$ cat src/rtl/wb_pkg.sv
// Shared constants, types and helpers for the register-bank writeback stage.
// onehot() is also used by the bank's read-side decode.
package wb_pkg;

    localparam int DATA_W     = 16;
    localparam int NREGS      = 8;
    localparam int IDX_W      = 3;
    localparam int FIFO_DEPTH = 2;
    localparam int STARVE_MAX = 4;
    localparam int CNT_W      = $clog2(STARVE_MAX + 1);

    typedef struct packed {
        logic [IDX_W-1:0]  dest;
        logic [DATA_W-1:0] data;
    } wb_entry_t;

    typedef enum logic [1:0] {
        SRC_NONE,
        SRC_MEM,
        SRC_FIFO,
        SRC_ALU
    } wb_src_t;

    function automatic logic [NREGS-1:0] onehot(input logic [IDX_W-1:0] idx);
        onehot      = '0;
        onehot[idx] = 1'b1;
    endfunction

endpackage

$ cat src/rtl/regfile_writeback_if.sv
// Producer handshakes, issue port and register-bank drive of the writeback stage.
// The slave modport is the writeback block; master is whoever surrounds it.
interface regfile_writeback_if;
    import wb_pkg::*;

    logic              alu_valid;
    logic              alu_ready;
    logic [IDX_W-1:0]  alu_dest;
    logic [DATA_W-1:0] alu_data;
    logic              mem_valid;
    logic              mem_ready;
    logic [IDX_W-1:0]  mem_dest;
    logic [DATA_W-1:0] mem_data;
    logic              issue_valid;
    logic [IDX_W-1:0]  issue_dest;
    logic [NREGS-1:0]  en;
    logic [DATA_W-1:0] to_dest_reg;
    logic [NREGS-1:0]  busy;

    modport slave (
        input  alu_valid, alu_dest, alu_data,
        input  mem_valid, mem_dest, mem_data,
        input  issue_valid, issue_dest,
        output alu_ready, mem_ready, en, to_dest_reg, busy
    );

    modport master (
        output alu_valid, alu_dest, alu_data,
        output mem_valid, mem_dest, mem_data,
        output issue_valid, issue_dest,
        input  alu_ready, mem_ready, en, to_dest_reg, busy
    );

endinterface

$ cat src/rtl/wb_fifo.sv
// Small synchronous FIFO buffering ALU results that lost arbitration.
// Push and pop in the same cycle keep occupancy unchanged; the caller never pushes when full.
module wb_fifo
    import wb_pkg::*;
#(
    parameter int DEPTH = FIFO_DEPTH
) (
    input  logic      clk,
    input  logic      rst_n,
    input  logic      push,
    input  logic      pop,
    input  wb_entry_t wr_entry,
    output logic      full,
    output logic      empty,
    output wb_entry_t head
);

    localparam int PTR_W = (DEPTH > 1) ? $clog2(DEPTH) : 1;
    localparam int OCC_W = $clog2(DEPTH + 1);

    wb_entry_t        mem_q [DEPTH];
    logic [PTR_W-1:0] wr_ptr_q, wr_ptr_d;
    logic [PTR_W-1:0] rd_ptr_q, rd_ptr_d;
    logic [OCC_W-1:0] count_q, count_d;

    function automatic logic [PTR_W-1:0] next_ptr(input logic [PTR_W-1:0] ptr);
        next_ptr = (ptr == PTR_W'(DEPTH - 1)) ? '0 : ptr + 1'b1;
    endfunction

    always_comb begin
        // NOTE: every output gets a default first so no path leaves a latch behind.
        wr_ptr_d = wr_ptr_q;
        rd_ptr_d = rd_ptr_q;
        count_d  = count_q;
        if (push) wr_ptr_d = next_ptr(wr_ptr_q);
        if (pop)  rd_ptr_d = next_ptr(rd_ptr_q);
        case ({push, pop})
            2'b10:   count_d = count_q + 1'b1;
            2'b01:   count_d = count_q - 1'b1;
            default: count_d = count_q;
        endcase
    end

    always_ff @(posedge clk or negedge rst_n) begin
        // NOTE: state flops use <= so every flop samples pre-edge values.
        if (!rst_n) begin
            wr_ptr_q <= '0;
            rd_ptr_q <= '0;
            count_q  <= '0;
        end else begin
            wr_ptr_q <= wr_ptr_d;
            rd_ptr_q <= rd_ptr_d;
            count_q  <= count_d;
        end
    end

    // NOTE: storage is deliberately not reset; clearing the pointers empties the FIFO.
    always_ff @(posedge clk) begin
        if (push) mem_q[wr_ptr_q] <= wr_entry;
    end

    assign head  = mem_q[rd_ptr_q];
    assign full  = (count_q == OCC_W'(DEPTH));
    assign empty = (count_q == '0);

endmodule

$ cat src/rtl/regfile_writeback.sv
// Writeback stage: merges ALU and load results into one registered bank write per cycle
// and tracks a per-register busy scoreboard for RAW hazard detection.
module regfile_writeback
    import wb_pkg::*;
(
    input  logic                clk,
    input  logic                rst_n,
    regfile_writeback_if.slave  wb
);

    wb_entry_t         head, alu_entry, mem_entry, win_entry;
    wb_src_t           src;
    logic              fifo_full, fifo_empty;
    logic              push, pop;
    logic              alu_ready, mem_ready, alu_acc, mem_acc;
    logic [CNT_W-1:0]  starve_cnt_q, starve_cnt_d;
    logic [NREGS-1:0]  en_q, en_d;
    logic [NREGS-1:0]  busy_q, busy_d;
    logic [DATA_W-1:0] to_dest_reg_q, to_dest_reg_d;

    assign alu_entry = '{dest: wb.alu_dest, data: wb.alu_data};
    assign mem_entry = '{dest: wb.mem_dest, data: wb.mem_data};

    // Readiness depends only on state, never on the producers' valid.
    assign alu_ready = !fifo_full;
    assign mem_ready = (starve_cnt_q != CNT_W'(STARVE_MAX));
    assign alu_acc   = wb.alu_valid && alu_ready;
    assign mem_acc   = wb.mem_valid && mem_ready;

    always_comb begin
        src       = SRC_NONE;
        win_entry = head;
        if (mem_acc) begin
            src       = SRC_MEM;
            win_entry = mem_entry;
        end else if (!fifo_empty) begin
            src       = SRC_FIFO;
            win_entry = head;
        end else if (alu_acc) begin
            src       = SRC_ALU;
            win_entry = alu_entry;
        end
    end

    assign push = alu_acc && (src != SRC_ALU);
    assign pop  = (src == SRC_FIFO);

    wb_fifo #(.DEPTH(FIFO_DEPTH)) u_fifo (
        .clk      (clk),
        .rst_n    (rst_n),
        .push     (push),
        .pop      (pop),
        .wr_entry (alu_entry),
        .full     (fifo_full),
        .empty    (fifo_empty),
        .head     (head)
    );

    always_comb begin
        // Any cycle in which the FIFO pops or sits empty ends the starvation run.
        starve_cnt_d  = (src == SRC_MEM && !fifo_empty) ? starve_cnt_q + 1'b1 : '0;
        en_d          = '0;
        to_dest_reg_d = to_dest_reg_q;
        busy_d        = busy_q;
        if (src != SRC_NONE) begin
            en_d                   = onehot(win_entry.dest);
            to_dest_reg_d          = win_entry.data;
            busy_d[win_entry.dest] = 1'b0;
        end
        // Applied after the clear so a new writer issued on the same edge stays pending.
        if (wb.issue_valid) busy_d[wb.issue_dest] = 1'b1;
    end

    always_ff @(posedge clk or negedge rst_n) begin
        if (!rst_n) begin
            starve_cnt_q  <= '0;
            en_q          <= '0;
            to_dest_reg_q <= '0;
            busy_q        <= '0;
        end else begin
            starve_cnt_q  <= starve_cnt_d;
            en_q          <= en_d;
            to_dest_reg_q <= to_dest_reg_d;
            busy_q        <= busy_d;
        end
    end

    assign wb.alu_ready   = alu_ready;
    assign wb.mem_ready   = mem_ready;
    assign wb.en          = en_q;
    assign wb.to_dest_reg = to_dest_reg_q;
    assign wb.busy        = busy_q;

endmodule

$ cat src/flat_wrapper.sv
// flat-port wrapper written by rule: the top's interface ports become plain ports
module regfile_writeback_flat import wb_pkg::*;
  (clk, rst_n, wb_alu_valid, wb_alu_dest, wb_alu_data, wb_mem_valid, wb_mem_dest, wb_mem_data, wb_issue_valid, wb_issue_dest, wb_alu_ready, wb_mem_ready, wb_en, wb_to_dest_reg, wb_busy);
  regfile_writeback_if wb_i ();
  input  logic clk;
  input  logic rst_n;
  input wire logic [$bits(wb_i.alu_valid)-1:0] wb_alu_valid;
  input wire logic [$bits(wb_i.alu_dest)-1:0] wb_alu_dest;
  input wire logic [$bits(wb_i.alu_data)-1:0] wb_alu_data;
  input wire logic [$bits(wb_i.mem_valid)-1:0] wb_mem_valid;
  input wire logic [$bits(wb_i.mem_dest)-1:0] wb_mem_dest;
  input wire logic [$bits(wb_i.mem_data)-1:0] wb_mem_data;
  input wire logic [$bits(wb_i.issue_valid)-1:0] wb_issue_valid;
  input wire logic [$bits(wb_i.issue_dest)-1:0] wb_issue_dest;
  output wire logic [$bits(wb_i.alu_ready)-1:0] wb_alu_ready;
  output wire logic [$bits(wb_i.mem_ready)-1:0] wb_mem_ready;
  output wire logic [$bits(wb_i.en)-1:0] wb_en;
  output wire logic [$bits(wb_i.to_dest_reg)-1:0] wb_to_dest_reg;
  output wire logic [$bits(wb_i.busy)-1:0] wb_busy;
  assign wb_i.alu_valid = wb_alu_valid;
  assign wb_i.alu_dest = wb_alu_dest;
  assign wb_i.alu_data = wb_alu_data;
  assign wb_i.mem_valid = wb_mem_valid;
  assign wb_i.mem_dest = wb_mem_dest;
  assign wb_i.mem_data = wb_mem_data;
  assign wb_i.issue_valid = wb_issue_valid;
  assign wb_i.issue_dest = wb_issue_dest;
  assign wb_alu_ready = wb_i.alu_ready;
  assign wb_mem_ready = wb_i.mem_ready;
  assign wb_en = wb_i.en;
  assign wb_to_dest_reg = wb_i.to_dest_reg;
  assign wb_busy = wb_i.busy;
  regfile_writeback u_core (.clk(clk), .rst_n(rst_n), .wb(wb_i));
endmodule
$ cat config.mk
export PLATFORM = asap7
export DESIGN_NAME = regfile_writeback_flat
export DESIGN_NICKNAME = d
export VERILOG_FILES = /design/src/rtl/wb_pkg.sv /design/src/rtl/regfile_writeback_if.sv /design/src/rtl/wb_fifo.sv /design/src/rtl/regfile_writeback.sv /design/src/flat_wrapper.sv
export SDC_FILE = /design/constraint.sdc
export NUM_CORES = 1
export LEC_CHECK = 0
export BUFFER_PORTS_ARGS = -buffer_cell BUFx2_ASAP7_75t_R
export CAP_MARGIN = 10
export CELL_PAD_IN_SITES_DETAIL_PLACEMENT = 1
export CELL_PAD_IN_SITES_GLOBAL_PLACEMENT = 1
export CORE_ASPECT_RATIO = 0.7
export CORE_MARGIN = 0.75
export CORE_UTILIZATION = 45
export CORNER = TC
export CTS_CLUSTER_DIAMETER = 8
export DETAILED_ROUTE_END_ITERATION = 10
export PLACE_DENSITY_LB_ADDON = 0.12
export SYNTH_ARGS = -nofsm -noshare
export SYNTH_HDL_FRONTEND = slang
export SYNTH_SLANG_ARGS = --single-unit
export TNS_END_PERCENT = 20
$ cat constraint.sdc
# times in ps, capacitances in fF
create_clock -name clk -period 315 [get_ports clk]
set_clock_uncertainty 15 [all_clocks]
set_input_delay 63 -clock clk [delete_from_list [all_inputs] [get_ports clk]]
set_output_delay 63 -clock clk [all_outputs]
set_load 3 [all_outputs]
# Yosys cells after proc, flatten, opt, wreduce, memory -nomap -nowiden
# Memory sizes are Yosys's and may differ from the RTL's.
# Cells that the tools add are included.
# op_classes
n_addsub	5
n_lt_le_gt_ge	4
eq_ne	7
mux	19
bitwise_logic	3
reduce_logical	11
# ops
op	count
2-to-1 mux 19 bit	3
2-to-1 mux 8 bit	3
AND 8 bit	1
less-than comparator 3 x 4 -> 1 bit, second input constant	2
NOT 8 bit	1
bitwise OR 8 bit	1
demux 1 bit (select 3 bit)	2
== test 2 bit, second input constant	3
>= comparator 3 x 1 -> 1 bit, second input constant	2
logical AND 1 bit	6
2-to-1 mux 1 bit	6
2-to-1 mux 2 bit	3
== test 2 x 1 -> 1 bit, second input constant	2
one-hot mux 2 bit (2 select lines)	1
nonzero test 2 bit	2
adder 3 x 1 -> 3 bit, second input constant	1
2-to-1 mux 3 bit	1
inequality test 3 bit, second input constant	1
adder 1 bit, second input constant	2
adder 2 x 1 -> 2 bit, second input constant	1
logical NOT 1 bit	2
logical NOT 2 bit	1
inequality test 2 bit, second input constant	1
subtractor 2 x 1 -> 2 bit, second input constant	1
# word_totals
register_bits	39
mem_bits_rw	38
mem_count	1
# mem_list
name	depth	word_bits	read_ports	rd_ports_with_merged_regs	write_ports	line	source
u_core.u_fifo.mem_q	2	19	1	0	1	wb_fifo.sv:21	wb_entry_t mem_q [DEPTH];

# Depth between registers and ports, before layout
# Gate-level depths: netlist of run 1.
# logic_depth
depth_word	15
depth_mapped	8
mapped_depth_nobuf	5

# Cells and area by module
# From an unflattened synthesis of run 1, not the netlist that was laid out.
# unflattened
hier_cells	452
area_unflattened_um2	61.294
# by_module_without_submodules
module	instances	cells_each	area_each_um2	seq_area_each_um2
regfile_writeback	1	244	33.986	13.268
wb_fifo	1	208	27.308	12.597

# Worst setup path before layout of run 1
# OpenSTA, ideal clock, no wires.
# synth_timing
path_kind	reg-to-reg
startpoint	register u_core.starve_cnt_q[2]
endpoint	memory u_core.u_fifo.mem_q[0][0] (netlist name)
setup_ps	17.5
arrival_time_ps	268.4
t_required_ps	282.5
path_slack_ps	14.1
stages_incl_launch_ff	7
path_buffers	2
synth_period_minus_slack_ps	300.9
cell_sequence	DFFASRHQNx1 INVx1 AO211x2 AO211x2 BUFx3 BUFx3 OA21x2
# synth_between
elab_chain_len	7
# synth_rtl
element	line	source
from (decl)	regfile_writeback.sv:16	logic [CNT_W-1:0] starve_cnt_q, starve_cnt_d;
from (signal assigned)	regfile_writeback.sv:81	starve_cnt_q <= starve_cnt_d;
inequality test 3 bit	regfile_writeback.sv:26	assign mem_ready = (starve_cnt_q != CNT_W'(STARVE_MAX));
logical AND 1 bit	regfile_writeback.sv:28	assign mem_acc = wb.mem_valid && mem_ready;
2-to-1 mux 2 bit	regfile_writeback.sv:33	if (mem_acc) begin
inequality test 2 bit	regfile_writeback.sv:45	assign push = alu_acc && (src != SRC_ALU);
logical AND 1 bit	regfile_writeback.sv:45	
2-to-1 mux 1 bit	wb_fifo.sv:59	if (push) mem_q[wr_ptr_q] <= wr_entry;
2-to-1 mux 1 bit (implied by the code)	wb_fifo.sv:59	
to (decl)	wb_fifo.sv:21	
# Every way passes these cells.

# Final worst setup path of run 1
# layout_timing
startpoint	register u_core.starve_cnt_q[0]
endpoint	register u_core.to_dest_reg_q[14], in the netlist u_core.wb.to_dest_reg[14]
# layout_between
elab_chain_len	4
elab_cells_between_ends	5
# layout_rtl
element	line	source
inequality test 3 bit *	regfile_writeback.sv:26	
logical AND 1 bit *	regfile_writeback.sv:28	
2-to-1 mux 2 bit	regfile_writeback.sv:33	
nonzero test 2 bit	regfile_writeback.sv:65	if (src != SRC_NONE) begin
to (signal assigned)	regfile_writeback.sv:83	to_dest_reg_q <= to_dest_reg_d;
to (decl)	regfile_writeback.sv:19	logic [DATA_W-1:0] to_dest_reg_q, to_dest_reg_d;
# Mark *: on every way between the ends. The rest lies on a longest branch, timed or not.
# A chain may end at the register's enable or synchronous reset.

==> results of run 1 <==
[final cells by class]
class | instances | area, sq um | area share, %
clock inverter | 5 | 0.4082 | 0.5889
multi-input combinational | 239 | 27.40 | 39.52
clock buffer | 11 | 1.196 | 1.725
tap | 70 | 2.041 | 2.944
timing repair buffer | 103 | 7.975 | 11.50
tie | 39 | 1.706 | 2.461
inverter | 62 | 2.741 | 3.954
sequential | 77 | 25.86 | 37.31
[through the flow]
step | hold slack (ps) | cells
2_1_floorplan | 26.84 | 445
3_3_place_gp | 41.19 | 585
3_5_place_dp | 41.84 | 585
4_1_cts | 6.365 | 603
5_1_grt | 4.886 | 606
6_report | 7.796 | 606
[cells in the mapped netlist]
cell | n | area [sq um]
DFFHQNx1 | 38 | 11.08
AND3x2 | 2 | 0.2041
OA21x2 | 39 | 3.980
AO21x2 | 8 | 0.8165
AOI211x1 | 1 | 0.1750
AO21x1 | 10 | 0.8748
OR3x1 | 8 | 0.6998
OR3x2 | 1 | 0.1021
AND4x1 | 1 | 0.1021
INVx1 | 62 | 2.712
OAI22x1 | 2 | 0.2916
AND3x1 | 5 | 0.4374
BUFx2 | 12 | 0.8748
XOR2x2 | 1 | 0.1604
NAND3x2 | 1 | 0.2916
AO211x2 | 9 | 2.100
DFFASRHQNx1 | 39 | 14.78
AND2x4 | 1 | 0.1458
OAI21x1 | 7 | 0.8165
AND2x2 | 7 | 0.6124
AND4x2 | 5 | 0.5832
TIEHIx1 | 1 | 0.04374
OA31x2 | 3 | 0.6561
NAND2x1 | 65 | 5.686
AOI221x1 | 2 | 0.4082
AO221x1 | 16 | 2.333
XNOR2x2 | 3 | 0.4811
NAND3x1 | 1 | 0.1604
BUFx3 | 8 | 0.6998
BUFx6f | 5 | 0.7290
AO32x1 | 1 | 0.1166
AO31x2 | 3 | 0.6998
NAND2x2 | 1 | 0.1458
OA211x2 | 35 | 4.082
OA222x2 | 1 | 0.1750
BUFx4f | 3 | 0.3499
[power breakdown]
group          internal, uW  switching (uW)  leakage (uW)
Combinational           379             363        0.0316
Sequential              493            85.1        0.0153
Clock                  74.9             106       0.00191
[kinds of logic after synthesis]
family / count (synthesis) / synth area share (%)
AOI/OAI and AO/OA: 137 / 29.90
xor gates and xnor gates: 4 / 1.095
buffers and inverters: 90 / 9.154
DFF: 77 / 44.13
other: 1 / 0.07463
and+or+nand+nor: 98 / 15.65
[layer usage]
| layer | GRT usage [%] | up-vias |
|---|---|---|
| M1 | - | 1602 |
| M2 | 25.77 | 2412 |
| M3 | 16.36 | 244 |
| M4 | 3.588 | 50 |
| M5 | 2.164 | 0 |
| M6 | 0 | 0 |
| M7 | 0 | - |
[how the worst max path moves through the flow]
stage | start | end | slack, ps
global placement | wb_alu_valid | u_core.wb.to_dest_reg[11]$_DFFE_PN0P_ | 16
finish | u_core.starve_cnt_q[0]$_DFF_PN0_ | u_core.wb.to_dest_reg[14]$_DFFE_PN0P_ | 8
CTS | u_core.starve_cnt_q[1]$_DFF_PN0_ | wb_mem_ready | 2
detailed placement | u_core.starve_cnt_q[1]$_DFF_PN0_ | u_core.wb.to_dest_reg[2]$_DFFE_PN0P_ | 15
global route | u_core.starve_cnt_q[0]$_DFF_PN0_ | u_core.wb.to_dest_reg[15]$_DFFE_PN0P_ | 1
floorplan | u_core.starve_cnt_q[2]$_DFF_PN0_ | u_core.u_fifo.mem_q[0][0]$_DFFE_PP_ | 14
[worst max-delay path: stages, from the launching register on]
cell	delay, ps
DFFASRHQNx1	66
BUFx3	25
BUFx3	22
NAND2x2	11
OA21x2	26
OR3x2	54
OA211x2	51
AO21x2	26
[repair_timing]
| action | 4_1_cts | 5_1_grt |
|---|---|---|
| pin swaps | 1 | 3 |
| setup endpoints to repair | 1 | 3 |
| hold endpoints to repair | 0 | 0 |
| gates resized for setup | 2 | 1 |
| setup buffers | 2 | 3 |
==> metrics.txt, run 1 <==
status=complete, no violations; global-route wire length before repair=between 2 and 2.5 mm; dpl ws=14.92 ps; total congestion overflow=0; GPL Wtd Cong=about 0.56; synthesis-to-layout area growth=18.28%; Post-Place Cell Area=67.20 sq um; layout cell share with drive strength beyond 1=45.15%; synthesized cell area=58.61 sq um; Clock Tree Root=BUFx4; WP data arrival=351 ps; WP data required=between 300 and 400 ps; largest net degree at the start of global routing=40; Worst Hold Depth=2; worst vdd ir=4.834 mV; Net count, final=577; Clock Tree Buf Depth=2; Mean Syn Cell Area=around 0.14 sq um; total wire length=1.299 mm; fmax=between 3 and 4 GHz; Top Layer Used=M5; die width=15.14 microns; register area share after synthesis=44.13%; Hold-fix buffers, CTS=0; Sinks on Clock Net=77; total of max-cap violations=0; number of global-route vias before repair=about 4000; Hold Path Class=in -> reg; total negative slack=0 ps; via count=4308; core box area=~130 sq um; Total GRT Usage=approximately a tenth; CTS tree=done; Post-Syn Instances=407; PnR worst setup slack=roughly 8.2 ps; Final Util=53.91%; number of remaining DRC errors=0; Worst Hold End=u_core.u_fifo.mem_q[0][14]$_DFFE_PP_; worst r2r src=u_core.starve_cnt_q[0]$_DFF_PN0_; final instance area=69.33 sq um; post-layout min period=306.8 ps; commonest non-fill, non-tap cell in the layout=BUFx2; Final Hold Vio Count=0; Die ar.=approximately 170 sq um; crit-path max FO=18; Skew-Pair Late Insertion Delay=between 60 and 70 ps; Slew Viols, Final=0; number of port buffers=79; R2R Path End=u_core.wb.to_dest_reg[14]$_DFFE_PN0P_; TritonCTS buffer count=9; 1st-iter DRT viols=168; period utilization=97.41%; Power Total=1502 uW; M2 WL=591 microns; commonest cells after routing, fill and taps aside=BUFx2, NAND2x1, INVx1; max reg flops=38; clock slew seen by the registers of the worst setup and hold paths=roughly 26 ps; count of cell types in the netlist=36; #FFs+latches synth=77; total length of routed M4 wires=143 microns; Hold Startpoint=wb_alu_data[14]; RSZ-0062 raised after global routing=false; Die Span Y=about 11 microns; number of setup violations in the final report=0; synth warn=1; fill count=904; starting density of the core=45.58%; dpl hpwl=958.3 microns; Routed Antenna Nets=0; PwrDens=21660 nW/um^2; critical path startpoint category=flop; IO Pins=80; std cell rows=35; Initial DRT Pass Iterations=4; CP Capture Type=flop; M3 routed WL=between 500 and 600 microns; FF-to-FF path depth=7; H-tree depth=3; # diodes=0; Leak Pwr=0.04873 uW; critical path class=reg -> reg; r2r setup slk=8 ps; Least-Margin Pin Slew=176.2 ps; Slew Limit Headroom=44.95%; drt wl/cell=around 2.1 microns; vias per inst=7.109
Power figures use the tool's default switching activity.
==> run 2: changes to the inputs <==
==> constraint.sdc (replaced) <==
# times in ps, capacitances in fF
create_clock -name clk -period 320 [get_ports clk]
set_clock_uncertainty 15 [all_clocks]
set_input_delay 64 -clock clk [delete_from_list [all_inputs] [get_ports clk]]
set_output_delay 64 -clock clk [all_outputs]
set_load 3 [all_outputs]
==> run 2 against run 1 <==
- first-iteration DRC count is 26% lower
- combinational power is 2% lower
- worst hold slack better by 2.2 ps
- cell count is 0.83% lower
- sequential power is 2% lower
- non-clock buffer count is 5 lower
- sequential share of layout area is 0.16 points lower
- wire length is 1.1% higher
- via count is 1.4% lower
- utilization is 0.24 points higher
- clock power is 14% higher
- global-route usage is 0.11 points higher
- largest power group unchanged
==> metrics.txt, run 2 (synthesis gave the netlist of run 1 again) <==
status=complete, no violations; critical path class=reg -> out; Worst path max stage delay=68 ps; Die ar.=167.3 sq um; Die Span Y=11.05 microns; 1st-iter DRT viols=between 100 and 150; slowest CP cell=DFFASRHQNx1; GPL Wtd Cong=0.5627; core box area=128.6 sq um; Hold Path Class=in -> reg; Final Hold Vio Count=0; die width=15.14 microns; Flop pwr share=37.8%; Slew Limit Headroom=a little over two fifths; # diodes=0; number of remaining DRC errors=0; total negative slack=0 ps; period utilization=96.12%; Total GRT Usage=9.787%; Slew Viols, Final=0; number of port buffers=79; CP Capture Type=primary output; Skew-Pair Late Insertion Delay=~63 ps; fmax=3.251 GHz; PwrDens=~22000 nW/um^2; total wire length=about 1.3 mm; CTS tree=done; number of setup violations in the final report=0; Initial DRT Pass Iterations=4; dpl ws=between 15 and 20 ps; Placed Instances=583; Least-Margin Pin Slew=between 150 and 200 ps; largest net degree at the start of global routing=40; clock group share of total power=a little over an eighth; register area=25.86 sq um; max reg flops=38; IO Pins=80; WP data arrival=between 200 and 250 ps; net switching power=546.7 uW; total congestion overflow=0; CP Buf/Inv Count=1; Multi-input gate area=27.40 sq um; WP data required=241 ps; H-tree depth=3; Routed Antenna Nets=0; via count=between 4000 and 5000; post-layout min period=307.6 ps; clock slew seen by the registers of the worst setup and hold paths=25 ps; total of max-cap violations=0; critical path startpoint category=flop; worst vdd ir=~5.1 mV; global-route wire length before repair=about 2.1 mm; std cell rows=35; Leak Pwr=0.04895 uW; dpl hpwl=approximately 960 microns; fill count=between 800 and 900; Comb pwr share=48.5%; RSZ-0062 raised after global routing=false; vias per inst=7.068; drt wl/cell=2.185 microns; commonest non-fill, non-tap cell in the layout=BUFx2; CP delay by family, top=flip-flops; TritonCTS buffer count=9; Clock Tree Buf Depth=2; starting density of the core=45.58%; Hold-fix buffers, CTS=0; crit-path max FO=17; Sinks on Clock Net=77; synthesis-to-layout area growth=18.81%; layout cell share with drive strength beyond 1=44.63%; Clock Tree Root=BUFx4; final cell count without fillers=601; Sw Ratio=36.29%; r2r setup slk=between 20 and 25 ps; worst-path cell chain=AND2x4 -> NAND2x2 -> BUFx3; commonest cells after routing, fill and taps aside=BUFx2, NAND2x1, INVx1; number of global-route vias before repair=3863; Net count, final=572; PnR worst setup slack=12.42 ps; internal power=959.7 uW
run 2: layer usage:
metal	wire (microns)	track usage (%)	up-vias
M7	0	0	-
M6	0	0	0
M5	37	2.214	0
M4	128	3.279	50
M3	531	16.19	228
M2	615	26.73	2378
M1	-	-	1592
run 2: worst reg2reg max path, stage delays in order (launching register included):
cell and delay (ps):
DFFASRHQNx1 66, BUFx3 30, NAND2x2 14, OA21x2 27, OR3x2 57, OA211x2 58, AO21x2 26
run 2: worst paths after layout:
| kind | cells past startpoint | to | from |
|---|---|---|---|
| hold / removal | 2 | u_core.u_fifo.mem_q[0][12]$_DFFE_PP_ | wb_alu_data[12] |
| hold reg to reg | 1 | u_core.wb.busy[6]$_DFF_PN0_ | u_core.wb.busy[6]$_DFF_PN0_ |
| max in group asynchronous | 1 | u_core.wb.busy[5]$_DFF_PN0_ | rst_n |
| setup reg to reg | 6 | u_core.wb.to_dest_reg[10]$_DFFE_PN0P_ | u_core.starve_cnt_q[0]$_DFF_PN0_ |
| min in group asynchronous | 1 | u_core.wb.busy[3]$_DFF_PN0_ | rst_n |
| setup / recovery | 3 | wb_mem_ready | u_core.starve_cnt_q[0]$_DFF_PN0_ |
run 2: layout make-up:
| cell class | count | area share [%] |
|---|---|---|
| Timing Repair Buffer | 98 | 11.10 |
| Clock inverter | 3 | 0.6910 |
| Inverter | 62 | 3.936 |
| Tie cell | 39 | 2.450 |
| Clock buffer | 13 | 2.408 |
| Multi-Input combinational cell | 239 | 39.34 |
| Tap cell | 70 | 2.931 |
| Sequential cell | 77 | 37.14 |
run 2: power by group through the flow:
stage	Clock, uW	Sequential [uW]	Combinational, uW
after CTS	209	570	733
after global placement	0	581	714
after floorplan	0	572	605
final	207	569	730
after global routing	217	577	769
after detailed placement	0	584	722
run 2: metrics by stage:
stage	hold slack [ps]	power, uW	cell area, sq um	util, %
2_1_floorplan	27.84	1178	60.27	-
3_3_place_gp	41.38	1296	67.20	52.26
3_5_place_dp	41.90	1306	67.20	52.26
4_1_cts	7.539	1512	69.60	54.13
5_1_grt	5.133	1563	69.63	54.15
6_report	10.04	1506	69.63	54.15
run 2: timing repair:
item	CTS	global route
setup buffers	2	0
endpoints found under the setup margin	1	2
gates resized for setup	2	2
pin swaps	1	1
